===== config.mk =====
export PLATFORM = ihp-sg13g2
export DESIGN_NAME = aer_event_tx
export DESIGN_NICKNAME = d
export VERILOG_FILES = /design/src/rtl/snn_pkg.sv /design/src/rtl/rr_arbiter16.sv /design/src/rtl/aer_event_tx.sv
export SDC_FILE = /design/constraint.sdc
export NUM_CORES = 1
export LEC_CHECK = 0
export BUFFER_PORTS_ARGS = -buffer_cell sg13g2_buf_1
export CORE_MARGIN = 25
export CORE_UTILIZATION = 38
export CTS_CLUSTER_DIAMETER = 80
export DETAILED_ROUTE_END_ITERATION = 7
export SYNTH_ARGS = -nofsm -noshare
export SYNTH_HDL_FRONTEND = slang
export SYNTH_SLANG_ARGS = --single-unit

===== constraint.sdc =====
create_clock -name clock -period 3.12 [get_ports clock]
set_input_delay 0.156 -clock clock [delete_from_list [all_inputs] [get_ports clock]]
set_output_delay 0.156 -clock clock [all_outputs]
set_load 0.05 [all_outputs]

===== src/rtl/snn_pkg.sv =====
// Shared SNN definitions: neuron count, address width, AER transmitter
// state encoding and a popcount helper for the drop counter.
package snn_pkg;

  localparam int unsigned NUM_NEURONS   = 16;
  localparam int unsigned NEURON_ADDR_W = 4;
  localparam int unsigned CNT_SUM_W     = 5;

  typedef enum logic [1:0] {
    IDLE = 2'd0,
    SEND = 2'd1,
    GAP  = 2'd2
  } aer_tx_state_t;

  // Number of set bits in a spike vector.
  function automatic logic [CNT_SUM_W-1:0] popcount16(input logic [NUM_NEURONS-1:0] v);
    logic [CNT_SUM_W-1:0] s;
    s = '0;
    for (int i = 0; i < int'(NUM_NEURONS); i++) begin
      s = s + CNT_SUM_W'(v[i]);
    end
    return s;
  endfunction

endpackage


===== src/rtl/rr_arbiter16.sv =====
// Combinational round-robin arbiter over 16 requests.
// Ports: req    - request vector
//        ptr    - highest-priority index for this search
//        gnt_addr - first set request at or above ptr (wrapping)
//        gnt_valid - any request present
module rr_arbiter16
  import snn_pkg::*;
(
  input  logic [NUM_NEURONS-1:0]   req,
  input  logic [NEURON_ADDR_W-1:0] ptr,
  output logic [NEURON_ADDR_W-1:0] gnt_addr,
  output logic                     gnt_valid
);

  logic [NUM_NEURONS-1:0]   rot;
  logic [NEURON_ADDR_W-1:0] off;

  // Rotate so ptr lands on bit 0, pick the lowest set bit, then undo the rotation.
  always_comb begin
    rot = NUM_NEURONS'({req, req} >> ptr);
    off = '0;
    for (int i = int'(NUM_NEURONS) - 1; i >= 0; i--) begin
      if (rot[i]) off = NEURON_ADDR_W'(i);
    end
    gnt_addr  = off + ptr;
    gnt_valid = |req;
  end

endmodule


===== src/rtl/aer_event_tx.sv =====
// Address-event transmitter: captures 16-bit spike vectors into a pending
// register and emits them one address at a time, round-robin, spaced so the
// downstream accumulate controller is idle when each event arrives.
// Ports: clock, reset_n (async active-low)
//        spike_in_valid/spike_in - spike vector strobe and bits
//        dest_busy      - consumer unavailable, holds off new events in IDLE
//        event_addr     - address of the last event sent (registered)
//        event_received - one-cycle event strobe (registered)
//        busy           - combinational: spikes pending or FSM not idle
//        dropped_cnt    - saturating count of spikes merged into pending bits
module aer_event_tx
  import snn_pkg::*;
#(
  parameter int unsigned EVENT_GAP = 18
) (
  input  logic                     clock,
  input  logic                     reset_n,
  input  logic                     spike_in_valid,
  input  logic [NUM_NEURONS-1:0]   spike_in,
  input  logic                     dest_busy,
  output logic [NEURON_ADDR_W-1:0] event_addr,
  output logic                     event_received,
  output logic                     busy,
  output logic [7:0]               dropped_cnt
);

  localparam int unsigned GAP_W  = $clog2(EVENT_GAP);
  localparam int unsigned DROP_W = 8;

  aer_tx_state_t            state_q, state_d;
  logic [NUM_NEURONS-1:0]   pend_q, pend_d, clr;
  logic [NEURON_ADDR_W-1:0] rr_q, rr_d, addr_d;
  logic [GAP_W-1:0]         gap_q, gap_d;
  logic                     ev_d;
  logic [DROP_W-1:0]        drop_d;
  logic [DROP_W:0]          drop_sum;
  logic [NEURON_ADDR_W-1:0] gnt_addr;
  logic                     gnt_valid;

  rr_arbiter16 u_arb (
    .req       (pend_q),
    .ptr       (rr_q),
    .gnt_addr  (gnt_addr),
    .gnt_valid (gnt_valid)
  );

  // Next-state and registered-output decode.
  always_comb begin
    state_d = state_q;
    rr_d    = rr_q;
    gap_d   = gap_q;
    addr_d  = event_addr;
    ev_d    = 1'b0;
    clr     = '0;
    unique case (state_q)
      IDLE: begin
        if (gnt_valid && !dest_busy) begin
          state_d = SEND;
          addr_d  = gnt_addr;
          ev_d    = 1'b1;
        end
      end
      SEND: begin
        clr     = NUM_NEURONS'(1) << event_addr;
        rr_d    = event_addr + NEURON_ADDR_W'(1);
        gap_d   = GAP_W'(EVENT_GAP - 3);
        state_d = GAP;
      end
      GAP: begin
        if (gap_q == '0) state_d = IDLE;
        else             gap_d   = gap_q - GAP_W'(1);
      end
      default: state_d = IDLE;
    endcase
  end

  // Pending update (new spikes win over the clear) and saturating drop count.
  always_comb begin
    pend_d   = pend_q & ~clr;
    drop_sum = (DROP_W+1)'(dropped_cnt);
    if (spike_in_valid) begin
      pend_d   = (pend_q & ~clr) | spike_in;
      drop_sum = drop_sum + (DROP_W+1)'(popcount16(spike_in & pend_q & ~clr));
    end
    drop_d = drop_sum[DROP_W] ? '1 : drop_sum[DROP_W-1:0];
  end

  always_ff @(posedge clock or negedge reset_n) begin
    if (!reset_n) begin
      state_q        <= IDLE;
      pend_q         <= '0;
      rr_q           <= '0;
      gap_q          <= '0;
      event_addr     <= '0;
      event_received <= 1'b0;
      dropped_cnt    <= '0;
    end else begin
      state_q        <= state_d;
      pend_q         <= pend_d;
      rr_q           <= rr_d;
      gap_q          <= gap_d;
      event_addr     <= addr_d;
      event_received <= ev_d;
      dropped_cnt    <= drop_d;
    end
  end

  assign busy = (|pend_q) || (state_q != IDLE);

endmodule


## Word-level counts from Yosys, hierarchy flattened

Index checks and enable logic that the tools add are counted.

| storage, ports and cells | value |
|---|---|
| register bits after elaboration | 40 |
| bits in latches | 0 |
| bits in writable memories | 0 |
| ROM bits | 0 |
| input bits | 20 |
| output and inout port bits | 14 |
| logic and storage cells | 77 |
| memories kept | 0 |

| cells by class | value |
|---|---|
| $add $sub $neg | 19 |
| multiply operators | 0 |
| divide/modulo/power cells | 0 |
| magnitude comparators | 0 |
| equal/unequal tests | 5 |
| shift operators | 2 |
| mux-type cells | 27 |
| bitwise gates (word level) | 5 |
| reductions and logical operators | 12 |

Operators by type and width:

| kind | number |
|---|---|
| two-way mux 4 bit | 16 |
| adder 5 x 1 -> 5 bit | 11 |
| AND 16 bit | 3 |
| two-way mux 16 bit | 2 |
| right shift 32 x 4 -> 16 bit | 1 |
| inverter 16 bit | 1 |
| bitwise OR 16 bit | 1 |
| OR reduction 16 bit | 1 |
| << shifter 1 x 4 -> 16 bit, first input constant | 1 |
| case mux 5 bit (2 select lines) | 1 |
| adder 8 x 5 -> 9 bit | 1 |
| two-way mux 9 bit | 1 |
| two-way mux 8 bit | 1 |
| inequality test 2 bit, second input constant | 3 |
| case mux 2 bit (3 select lines) | 1 |
| AND reduction 2 bit | 3 |
| nonzero test 2 bit | 3 |
| adder 4 x 1 -> 5 bit | 1 |
| logical NOT 5 bit | 1 |
| two-way mux 5 bit | 1 |
| subtractor 5 x 1 -> 5 bit, second input constant | 1 |
| adder 3 x 1 -> 4 bit | 1 |
| adder 4 x 1 -> 4 bit, second input constant | 1 |
| adder 4 bit | 1 |
| 10 further kinds | 12 |

## Logic depth before layout (Yosys ltp)

Gate-level depths: netlist of the first run.

| depth | value |
|---|---|
| depth after elaboration | 22 |
| depth in mapped cells | 18 |
| depth with buffers taken out | 13 |

## Cells and area by module

A second synthesis of the first run with hierarchy kept.

| unflattened totals | value |
|---|---|
| cell total of the unflattened synthesis | 510 |
| area, all modules | 7628.8 um^2 |

By module, submodules not included:

| module | times used | cells each | area each (um^2) | seq. area each (um^2) |
|---|---|---|---|---|
| aer_event_tx | 1 | 371 | 5204.9 | 1959.6 |
| rr_arbiter16 | 1 | 139 | 2423.9 | 0.0 |

## Worst setup path after synthesis of the first run

Ideal clock, no wire load.

| timing | value |
|---|---|
| kind | register to register |
| from | register event_addr[1] |
| to | register dropped_cnt[5] |
| library setup time | 0.135 ns |
| data arrival time | 2.620 ns |
| required time | 2.985 ns |
| slack | 0.365 ns |
| cell stages (with the launch flop) | 17 |
| path buffers | 3 |
| clock period less this slack | 2.755 ns |
| cell sequence | dfrbpq_1 buf_8 nor2b_2 nand4_1 a221oi_1 or3_1 buf_8 a221oi_1 nor4_2 xor2_1 xor2_1 o21ai_1 a221oi_1 buf_2 o21ai_1 a21oi_1 nor4_2 |

| between the ends | value |
|---|---|
| longest elaborated chain between the ends | 22 |

RTL lines:

| item | RTL line | text |
|---|---|---|
| start: declaration | aer_event_tx.sv:21 | `output logic [NEURON_ADDR_W-1:0] event_addr,` |
| start signal: assignment | aer_event_tx.sv:102 | `event_addr <= addr_d;` |
| << shifter 1 x 4 -> 16 bit (*) | aer_event_tx.sv:64 | `clr = NUM_NEURONS'(1) << event_addr;` |
| two-way mux 16 bit (*) | aer_event_tx.sv:55 | `unique case (state_q)` |
| inverter 16 bit (*) | aer_event_tx.sv:83 | `drop_sum = drop_sum + (DROP_W+1)'(popcount16(spike_in & pend_q & ~clr));` |
| AND 16 bit (*) | aer_event_tx.sv:83 |  |
| adder 1 x 1 -> 2 bit | snn_pkg.sv:20 | `s = s + CNT_SUM_W'(v[i]);` |
| adder 2 x 1 -> 3 bit | snn_pkg.sv:20 |  |
| adder 3 x 1 -> 4 bit | snn_pkg.sv:20 |  |
| adder 4 x 1 -> 5 bit | snn_pkg.sv:20 |  |
| adder 5 x 1 -> 5 bit (10 in series) | snn_pkg.sv:20 |  |
| adder 5 x 1 -> 5 bit (*) | snn_pkg.sv:20 |  |
| adder 8 x 5 -> 9 bit (*) | aer_event_tx.sv:83 |  |
| two-way mux 9 bit (*) | aer_event_tx.sv:81 | `if (spike_in_valid) begin` |
| two-way mux 8 bit or nonzero test 2 bit (tied branches) | -- |  |
| end signal: assignment | aer_event_tx.sv:104 | `dropped_cnt <= drop_d;` |
| end: declaration | aer_event_tx.sv:24 | `output logic [7:0] dropped_cnt` |

Mark *: on every way between the ends. The rest lies on a longest branch, timed or not. The select of a mux whose other input is x is not followed.
A chain may end at the register's enable or synchronous reset.

## Final worst setup path of the first run

| timing | value |
|---|---|
| from | register state_q[1] |
| to | register dropped_cnt[2] |

| between the ends | value |
|---|---|
| longest elaborated chain between the ends | 22 |

RTL lines:

| item | RTL line | text |
|---|---|---|
| start: declaration | aer_event_tx.sv:30 | `aer_tx_state_t state_q, state_d;` |
| start signal: assignment | aer_event_tx.sv:98 | `state_q <= state_d;` |
| == test 2 x 1 -> 1 bit (*) | aer_event_tx.sv:55 |  |
| two-way mux 16 bit (*) | aer_event_tx.sv:55 |  |
| inverter 16 bit (*) | aer_event_tx.sv:83 |  |
| AND 16 bit (*) | aer_event_tx.sv:83 |  |
| adder 1 x 1 -> 2 bit | snn_pkg.sv:20 |  |
| adder 2 x 1 -> 3 bit | snn_pkg.sv:20 |  |
| adder 3 x 1 -> 4 bit | snn_pkg.sv:20 |  |
| adder 4 x 1 -> 5 bit | snn_pkg.sv:20 |  |
| adder 5 x 1 -> 5 bit (10 in series) | snn_pkg.sv:20 |  |
| adder 5 x 1 -> 5 bit (*) | snn_pkg.sv:20 |  |
| adder 8 x 5 -> 9 bit (*) | aer_event_tx.sv:83 |  |
| two-way mux 9 bit (*) | aer_event_tx.sv:81 |  |
| two-way mux 8 bit or nonzero test 2 bit (tied branches) | -- |  |

Marked as above.

==> results of run 1 <==
==> worst max-delay path, stage by stage, from the launching register on <==
cell and delay, ps:
dfrbpq_1 220, nand3b_1 220, o21ai_1 300, nand3_1 230, and4_1 170, nor4_2 130
xor2_1 210, xor2_1 130, buf_1 150, o21ai_1 170, nand3b_1 140, nand4_1 220
o21ai_1 170, buf_2 130, a21o_1 140, nand3_1 70
==> sequential cells by signal (all words and copies together), names as in the netlist <==
signal,cells
dropped_cnt,8
event_received,1
rr_q,4
event_addr,4
state_q,2
pend_q,16
gap_q,5
==> cells by family after synthesis <==
family	Yosys count	synth area share, %
AO/OA/AOI/OAI	117	16.5
buffers and inverters	76	7.79
AND/OR/NAND/NOR	201	25.1
XOR/XNOR	30	5.91
flip-flops	40	26.6
multiplexers	39	18.0
==> power groups by stage <==
stage	Clock (mW)	Sequential, mW	Combinational (mW)
3_5_place_dp	0	1.02	1.99
5_1_grt	0.374	1.04	2.23
4_1_cts	0.355	1.02	2.00
2_1_floorplan	0	1.07	1.63
6_report	0.345	1.02	2.04
3_3_place_gp	0	1.02	1.96
==> worst paths after layout <==
path / endpoint / slack, ps / depth (start not counted)
max: dropped_cnt[2] / 220 / 15
min: pend_q[3] / 190 / 2
max reg2reg: dropped_cnt[2] / 220 / 15
min reg2reg: gap_q[4] / 290 / 2
max in group asynchronous: event_addr[0] / 2010 / 4
min in group asynchronous: dropped_cnt[1] / 320 / 1
==> per-layer routing <==
metal / wire length (µm) / vias to the layer above
Metal3: 5980 / 128
Metal5: 10 / -
Metal1: - / 1967
Metal2: 8300 / 1743
Metal4: 642 / 2
==> synthesized netlist by cell type <==
library cell  number
nor3_1            16
nor3_2             1
nor2_1            32
xnor2_1           23
nor2b_1            5
nand4_1            9
a221oi_1          12
nand2_1           43
and2_1            19
buf_1             32
or2_1             10
a21o_1            20
mux2_1             8
and3_1             3
buf_2              3
nand3_1           21
o21ai_1           43
a21oi_1           32
a22oi_1           10
xor2_1             7
buf_8              3
nor4_1             8
or3_1              4
nor2_2             1
and4_1             5
nor4_2             3
inv_1             34
nand2b_1          12
dfrbpq_1          40
nand3b_1           2
nor2b_2            3
mux4_1            31
buf_4              4
and3_2             4
==> area by class of cell <==
| cell class | count | share of cell area [%] |
|---|---|---|
| Timing Repair Buffer | 81 | 7.71 |
| Multi-Input combinational cell | 387 | 62.0 |
| Inverter | 34 | 2.38 |
| Clock buffer | 9 | 2.73 |
| Sequential cell | 40 | 25.2 |
==> per-stage QoR <==
stage,power [mW],hold slack [ps],cells
after floorplan,2.70,253,503
after global placement,2.98,281,533
after detailed placement,3.01,287,533
after CTS,3.38,178,542
after global routing,3.64,182,551
final,3.40,191,551
==> results.tsv, run 1 <==
stage	metric	value	unit
pwr	Comb power frac	59.9	%
grt	GR Layer Usage Metal4	0.0124	%
timing	Max Slew Vio Count	0	
floorplanning	CORE AREA	18900	µm²
timing	Slew HR	87.3	%
timing	min cycle time layout	2900	ps
clock_tree	total CTS buffers	9	
clock_tree	hold buffer count at CTS	0	
hold_path	Hold Path Class	in2reg	
setup_path	Critical Path AT	2950	ps
routing	vias per cell	6.97	
yosys	Syn Nets	523	
timing	final setup violation count	0	
pwr	sw power	1.32	mW
pwr	Internal Pwr Total	2.08	mW
layout	filler cell count	1202	
layout	fin util	41.3	%
routing	via count	3840	
yosys	average cell area after synthesis	14.6	µm²
flow_run	MaxCap Viol Count	0	
yosys	dominant cells by area after synthesis	dfrbpq_1 (27%), mux4_1 (16%), o21ai_1 (5.3%)	
place	pre-CTS WS	182	ps
timing	final cycle utilization of the critical path	93.0	%
status	status	finished clean	
pwr	PwrDens	437	nW/µm²
grt	Overall Global Routing Usage	5.60	%
pwr	Flop pwr share	29.9	%
pwr	Clk pwr share	10.1	%
layout	nets@finish	573	
timing	final-report hold violation count	0	
floorplanning	Die ar.	35800	µm²
timing	Fmax	0.345	GHz
setup_path	Critical Path End Type	flop	
layout	multi-input combinational cell area	4830	µm²
routing	final WL	14900	µm
place	PortBufs	33	
routing	Pre-antenna DRT Iters	5	
routing	initial drt markers	331	
routing	wire length per cell	27.1	µm
routing	DRC viols	0	
place	Placed Area	7500	µm²
floorplanning	Initial Utilization	39.0	%
floorplanning	row cnt	36	
grt	first-pass GRT wire length	23600	µm
grt	vias in the first global route	3675	
clock_tree	# Post-CTS Setup Buffers	0	
layout	register area	1960	µm²
yosys	Yosys cell types	34	
yosys	Mapped Area	7360	µm²
floorplanning	I/O Pins	34	
yosys	Synth Register Bits	40	
clock_tree	Worst-path clk slew	30	ps
floorplanning	die extent in y	189	µm
yosys	area share of the largest cell type after synthesis	26.6	%
setup_path	CP Data Required Time	3170	ps
clock_tree	CTS tree	built	
clock_tree	Post-CTS Resized	0	
yosys	leading area contributor after synthesis	dfrbpq_1	
layout	Area Growth Syn to Fin	5.77	%
place	GP Congestion	0.476	
setup_path	Reg-to-Reg Start	state_q[1]	
place	detailed placer's ending HPWL	12200	µm
grt	gr ovfl total	0	
hold_path	Worst Hold Launch	spike_in[3]	
layout	share of layout cells above drive strength 1	4.54	%
floorplanning	number of well taps	0	
timing	worst-margin pin slew	318	ps
layout	commonest non-fill, non-tap cell in the layout	buf_1	
setup_path	CP max FO	7	
setup_path	critical path startpoint	state_q[1]	
yosys	Synth warnings	1	
layout	most frequent cells in the layout	buf_1 (77), nand2_1 (43), o21ai_1 (43), dfrbpq_1 (40), inv_1 (34)	
grt	initial antenna violation count	0	
pwr	Peak VDD IR	8.39	mV
timing	post-route setup TNS	0	ps
setup_path	Worst setup SP type	flop	
floorplanning	Die W	189	µm
yosys	synthesized instance count	503	
pwr	Leak Pwr	723	nW
layout	diode count	0	
timing	Clock Skews	3.54	ps
grt	Metal2 Track Usage GR	15.4	%
grt	GR Util Metal3	7.87	%
routing	ANT nets after route	0	
timing	post-route setup slack	219	ps
clock_tree	Max clock buf depth	2	
clock_tree	Sink Count	40	
grt	largest net degree at the start of global routing	9	
layout	fin area	7790	µm²
clock_tree	Clock Tree Root	buf_8	
pwr	switch share	38.9	%
clock_tree	clock latency on the worst-skew pair	170	ps
setup_path	Critical Setup Path Class	reg2reg	
grt	grt peak-use layer	Metal2	
yosys	register area share after synthesis	26.6	%
timing	max-fanout violation count	0	
clock_tree	H-Tree Depth	3	
No activity file was read; power rests on OpenSTA's default activity.
==> run 2, diff against run 1 <==
CORE_ASPECT_RATIO = 0.75   (was not set)
==> results.tsv, run 2 (synthesis results as in run 1) <==
stage	metric	value	unit	change
routing	initial drt markers	290		was 331
timing	final-report hold violation count	0		unchanged
pwr	Flop pwr share	29.9	%	about the same
floorplanning	Die W	211	µm	was 189 µm
grt	first-pass GRT wire length	24400	µm	was 23600 µm
clock_tree	CTS tree	built		unchanged
flow_run	MaxCap Viol Count	0		unchanged
clock_tree	Sink Count	40		unchanged
clock_tree	hold buffer count at CTS	0		unchanged
grt	initial antenna violation count	0		unchanged
layout	share of layout cells above drive strength 1	5.23	%	was 4.54%
pwr	Leak Pwr	714	nW	was 723 nW
timing	Slew HR	87.8	%	was 87.3%
layout	Largest Register	pend_q		unchanged
grt	vias in the first global route	3849		was 3675
pwr	Clk pwr share	10.0	%	was 10.1%
setup_path	CP top delay family	simple AND/OR/NAND/NOR gates		unchanged
routing	via count	3901		was 3840
floorplanning	row cnt	31		was 36
floorplanning	Die ar.	35900	µm²	was 35800 µm²
timing	Fmax	0.342	GHz	was 0.345 GHz
layout	biggest regs	pend_q x16, dropped_cnt x8, gap_q x5		unchanged
place	Placed Area	7480	µm²	was 7500 µm²
routing	vias per cell	7.03		was 6.97
pwr	Internal Pwr Total	2.11	mW	was 2.08 mW
floorplanning	CORE AREA	18700	µm²	was 18900 µm²
timing	final cycle utilization of the critical path	93.8	%	was 93.0%
setup_path	CP max FO	8		was 7
grt	gr ovfl total	0		unchanged
clock_tree	H-Tree Depth	3		unchanged
layout	filler cell count	1182		was 1202
status	status	finished clean		unchanged
timing	worst-margin pin slew	305	ps	was 318 ps
layout	commonest non-fill, non-tap cell in the layout	buf_1		unchanged
hold_path	Hold Path Class	in2reg		unchanged
layout	diode count	0		unchanged
setup_path	CP Buf/Inv Count	6		was 2
pwr	total power	3.47	mW	was 3.40 mW
setup_path	critical path's slowest cell	a221oi_1		was o21ai_1
setup_path	CP Data Required Time	3170	ps	about the same
pwr	switch share	39.2	%	was 38.9%
setup_path	Worst setup SP type	flop		unchanged
place	pre-CTS WS	15.6	ps	was 182 ps
pwr	sw power	1.36	mW	was 1.32 mW
floorplanning	number of well taps	0		unchanged
setup_path	most used cell, CP	buf_1		was o21ai_1
routing	Pre-antenna DRT Iters	5		unchanged
routing	ANT nets after route	0		unchanged
setup_path	worst path cell trace	nor2b_2, buf_2, nand4_1, and3_2, xnor2_1, xnor2_1, xor2_1, buf_1, buf_1, buf_1, nor2_1, nor2_1, a221oi_1, a221oi_1, buf_1, o21ai_1, buf_2, a21oi_1, a21o_1		was nand3b_1, o21ai_1, nand3_1, and4_1, nor4_2, xor2_1, xor2_1, buf_1, o21ai_1, nand3b_1, nand4_1, o21ai_1, buf_2, a21o_1, nand3_1
setup_path	CP peak stage delay	260	ps	was 300 ps
layout	Area Growth Syn to Fin	6.19	%	was 5.77%
floorplanning	I/O Pins	34		unchanged
setup_path	Critical Path End Type	flop		unchanged
grt	Overall Global Routing Usage	5.70	%	was 5.60%
timing	Max Slew Vio Count	0		unchanged
clock_tree	total CTS buffers	9		unchanged
timing	min cycle time layout	2930	ps	was 2900 ps
grt	largest net degree at the start of global routing	9		unchanged
layout	most frequent cells in the layout	buf_1 (77), nand2_1 (43), o21ai_1 (43), dfrbpq_1 (40), inv_1 (34)		unchanged
timing	Clock Skews	3.29	ps	was 3.54 ps
clock_tree	Worst-path clk slew	30	ps	about the same
pwr	Peak VDD IR	7.50	mV	was 8.39 mV
place	PortBufs	33		unchanged
place	GP Congestion	0.479		was 0.476
pwr	Comb power frac	60.1	%	was 59.9%
timing	post-route setup TNS	0	ps	unchanged
routing	wire length per cell	27.7	µm	was 27.1 µm
place	detailed placer's ending HPWL	12600	µm	was 12200 µm
clock_tree	Max clock buf depth	2		unchanged
layout	fin area	7820	µm²	was 7790 µm²
floorplanning	die extent in y	171	µm	was 189 µm
timing	post-route setup slack	193	ps	was 219 ps
routing	final WL	15400	µm	was 14900 µm
timing	final setup violation count	0		unchanged
clock_tree	Clock Tree Root	buf_8		unchanged
setup_path	Critical Path AT	2980	ps	was 2950 ps
setup_path	Critical Setup Path Class	reg2reg		unchanged
layout	nets@finish	577		was 573
routing	DRC viols	0		unchanged
floorplanning	Initial Utilization	39.3	%	was 39.0%
pwr	PwrDens	444	nW/µm²	was 437 nW/µm²
clock_tree	clock latency on the worst-skew pair	170	ps	about the same
timing	max-fanout violation count	0		unchanged
layout	number of flip-flops in the largest register	16		unchanged
==> run 2: cell types whose count changed in the layout (fill, tap and decap cells not counted), sizes merged <==
cell,before,now
buf,90,94
==> run 2: stage by stage <==
stage	hold WS [ps]	utilization (%)	instances
after floorplan	253	-	503
after global placement	281	39.9	530
after detailed placement	292	39.9	530
after CTS	165	41.2	541
after global routing	160	41.7	555
final	173	41.7	555
==> run 2: cell type report <==
| cell class | instances | area, µm² | area share [%] |
|---|---|---|---|
| Multi-Input combinational cell | 387 | 4830 | 61.8 |
| Clock buffer | 9 | 212 | 2.72 |
| Inverter | 34 | 185 | 2.37 |
| Timing Repair Buffer | 85 | 631 | 8.08 |
| Sequential cell | 40 | 1960 | 25.1 |
==> run 2: worst paths after layout <==
kind / start / to / slack (ps) / depth (start not counted)
setup / recovery: state_q[0] / dropped_cnt[7] / 190 / 19
hold / removal: spike_in[2] / pend_q[2] / 170 / 3
setup reg to reg: state_q[0] / dropped_cnt[7] / 190 / 19
hold reg to reg: gap_q[4] / gap_q[4] / 290 / 2
max in group asynchronous: reset_n / state_q[0] / 2090 / 4
min in group asynchronous: reset_n / dropped_cnt[4] / 300 / 1
==> run 2: worst min-delay path, delay by kind of cell <==
family	cells	cell delay [ps]
AOI/OAI and AO/OA	1	40
and+or+nand+nor	1	40
buffers and inverters	1	60
==> run 2: power by group through the flow <==
stage	registers, mW	logic, mW	clock network (mW)
after floorplan	1.07	1.63	0
after global placement	1.04	1.93	0
after detailed placement	1.04	1.97	0
after CTS	1.04	1.99	0.350
after global routing	1.06	2.27	0.368
final	1.04	2.08	0.346
==> run 2: metal layers <==
layer	track usage (%)	wire length [µm]	vias up
Metal4	0	432	2
Metal3	9.35	6980	101
Metal2	14.0	7970	1818
Metal1	-	-	1980
Metal5	0	0	-
==> run 2: timing repair <==
action / 4_1_cts / 5_1_grt
gates cloned: 0 / 0
pin swaps: 1 / 6
setup buffers: 2 / 14
endpoints found under the setup margin: 2 / 8
resized for setup: 0 / 2
==> run 3, diff against run 2 <==
==> constraint.sdc (replaced) <==
create_clock -name clock -period 3.12 [get_ports clock]
set_input_delay 0.468 -clock clock [delete_from_list [all_inputs] [get_ports clock]]
set_output_delay 0.468 -clock clock [all_outputs]
set_load 0.05 [all_outputs]
==> results.tsv, run 3 (synthesis results as in run 1) <==
stage	metric	value	unit	change
layout	fin area	7770	µm²	was 7820 µm²
floorplanning	CORE AREA	18700	µm²	unchanged
clock_tree	Worst-path clk slew	30	ps	about the same
routing	wire length per cell	28.5	µm	was 27.7 µm
timing	post-route setup TNS	0	ps	unchanged
layout	Largest Register	pend_q		unchanged
place	GP Congestion	0.461		was 0.479
timing	Slew HR	87.4	%	was 87.8%
routing	initial drt markers	290		unchanged
routing	ANT nets after route	0		unchanged
grt	gr ovfl total	0		unchanged
setup_path	flop2flop setup slack	210	ps	was 190 ps
grt	first-pass GRT wire length	24700	µm	was 24400 µm
routing	via count	3822		was 3901
place	placed cells	531		was 530
clock_tree	H-Tree Depth	3		unchanged
status	status	finished clean		unchanged
setup_path	Critical Path AT	2950	ps	was 2980 ps
timing	worst-margin pin slew	315	ps	was 305 ps
place	Placed Area	7490	µm²	was 7480 µm²
floorplanning	Die ar.	35900	µm²	unchanged
floorplanning	number of well taps	0		unchanged
floorplanning	row cnt	31		unchanged
floorplanning	die extent in y	171	µm	unchanged
timing	final-report hold violation count	0		unchanged
timing	final setup violation count	0		unchanged
clock_tree	total CTS buffers	9		unchanged
pwr	Peak VDD IR	5.37	mV	was 7.50 mV
layout	biggest regs	pend_q x16, dropped_cnt x8, gap_q x5		unchanged
layout	Final Non-Filler Cells	549		was 555
setup_path	Reg-to-Reg Start	event_addr[3]		was state_q[0]
timing	max-fanout violation count	0		unchanged
pwr	Leak Pwr	715	nW	was 714 nW
clock_tree	CTS tree	built		unchanged
flow_run	MaxCap Viol Count	0		unchanged
floorplanning	Initial Utilization	39.3	%	unchanged
layout	number of flip-flops in the largest register	16		unchanged
routing	Pre-antenna DRT Iters	5		unchanged
layout	commonest non-fill, non-tap cell in the layout	buf_1		unchanged
timing	final cycle utilization of the critical path	93.3	%	was 93.8%
floorplanning	Die W	211	µm	unchanged
setup_path	R2R cell count	18		was 19
hold_path	hold path cells	1		was 3
layout	most frequent cells in the layout	buf_1 (72), nand2_1 (43), o21ai_1 (43), dfrbpq_1 (40), inv_1 (34)		was buf_1 (77), nand2_1 (43), o21ai_1 (43), dfrbpq_1 (40), inv_1 (34)
place	detailed placer's ending HPWL	12600	µm	about the same
timing	worst hold margin	306	ps	was 173 ps
floorplanning	I/O Pins	34		unchanged
timing	min cycle time layout	2910	ps	was 2930 ps
setup_path	Worst setup SP type	flop		unchanged
setup_path	Critical Path End Type	flop		unchanged
layout	filler cell count	1192		was 1182
setup_path	CP Data Required Time	3160	ps	was 3170 ps
grt	Overall Global Routing Usage	5.78	%	was 5.70%
hold_path	Hold Path Class	reg2reg		was in2reg
clock_tree	Sink Count	40		unchanged
hold_path	Worst Hold Launch	gap_q[0]		was spike_in[2]
clock_tree	Clock Tree Root	buf_8		unchanged
timing	Fmax	0.344	GHz	was 0.342 GHz
clock_tree	hold buffer count at CTS	0		unchanged
routing	DRC viols	0		unchanged
layout	diode count	0		unchanged
grt	largest net degree at the start of global routing	9		unchanged
hold_path	WHS Endpoint	gap_q[0]		was pend_q[2]
clock_tree	clock latency on the worst-skew pair	170	ps	about the same
grt	initial antenna violation count	0		unchanged
routing	final WL	15700	µm	was 15400 µm
timing	Clock Skews	4.45	ps	was 3.29 ps
setup_path	CP max FO	7		was 8
layout	Area Growth Syn to Fin	5.57	%	was 6.19%
layout	fin util	41.5	%	was 41.7%
layout	nets@finish	571		was 577
setup_path	RR Endpoint	dropped_cnt[6]		was dropped_cnt[7]
timing	Max Slew Vio Count	0		unchanged
routing	vias per cell	6.96		was 7.03
grt	vias in the first global route	3851		was 3849
setup_path	Critical Setup Path Class	reg2reg		unchanged
layout	share of layout cells above drive strength 1	5.10	%	was 5.23%
place	PortBufs	33		unchanged
pwr	PwrDens	440	nW/µm²	was 444 nW/µm²
clock_tree	Max clock buf depth	2		unchanged
==> run 3: worst max-delay path by stage <==
stage	from	endpoint	slack (ps)	cells past startpoint
floorplan	event_addr[1]	dropped_cnt[5]	370	16
global placement	event_addr[3]	dropped_cnt[5]	200	14
detailed placement	event_addr[3]	dropped_cnt[5]	40	14
CTS	event_addr[3]	dropped_cnt[5]	20	14
global route	state_q[0]	dropped_cnt[5]	-10	16
finish	event_addr[3]	dropped_cnt[6]	210	18
==> run 3: power by group <==
part	internal (mW)	switching, mW
registers	0.889	0.142
logic	0.988	1.06
clock network	0.212	0.134
total	2.09	1.33
==> run 3: routing by layer <==
metal	vias up	routed length, µm	global-route usage [%]
Metal5	-	47	0
Metal4	6	667	0.174
Metal3	133	7060	9.39
Metal2	1720	7890	14.1
Metal1	1963	-	-
==> run 3: layout make-up <==
| class | count | area [µm²] | share of cell area (%) |
|---|---|---|---|
| clock buffers | 9 | 212 | 2.73 |
| inverters | 34 | 185 | 2.38 |
| multi-input cells | 387 | 4830 | 62.1 |
| flip-flops and latches | 40 | 1960 | 25.2 |
| repair buffers | 79 | 586 | 7.54 |
==> run 3: through the flow <==
step           setup slack, ps  power [mW]
2_1_floorplan              365        2.70
3_3_place_gp               195        2.97
3_5_place_dp              38.7        3.02
4_1_cts                   23.6        3.38
5_1_grt                  -10.7        3.66
6_report                   209        3.42
==> run 3: what timing repair did <==
| action | CTS | global route |
|---|---|---|
| hold endpoints to repair | 0 | 0 |
| endpoints found under the setup margin | 0 | 8 |
| resized for setup | 0 | 1 |
| setup buffers | 0 | 9 |
==> run 3: worst max-delay path, stage by stage (launching register included) <==
cell	delay, ps
dfrbpq_1	240
nand3b_1	220
o21ai_1	190
buf_2	140
nand3_1	180
and4_1	160
nor4_2	130
xor2_1	200
xor2_1	180
buf_1	110
xor2_1	150
o21ai_1	100
a221oi_1	220
buf_1	160
o21ai_1	70
buf_2	100
buf_1	70
a21o_1	110
o21ai_1	30
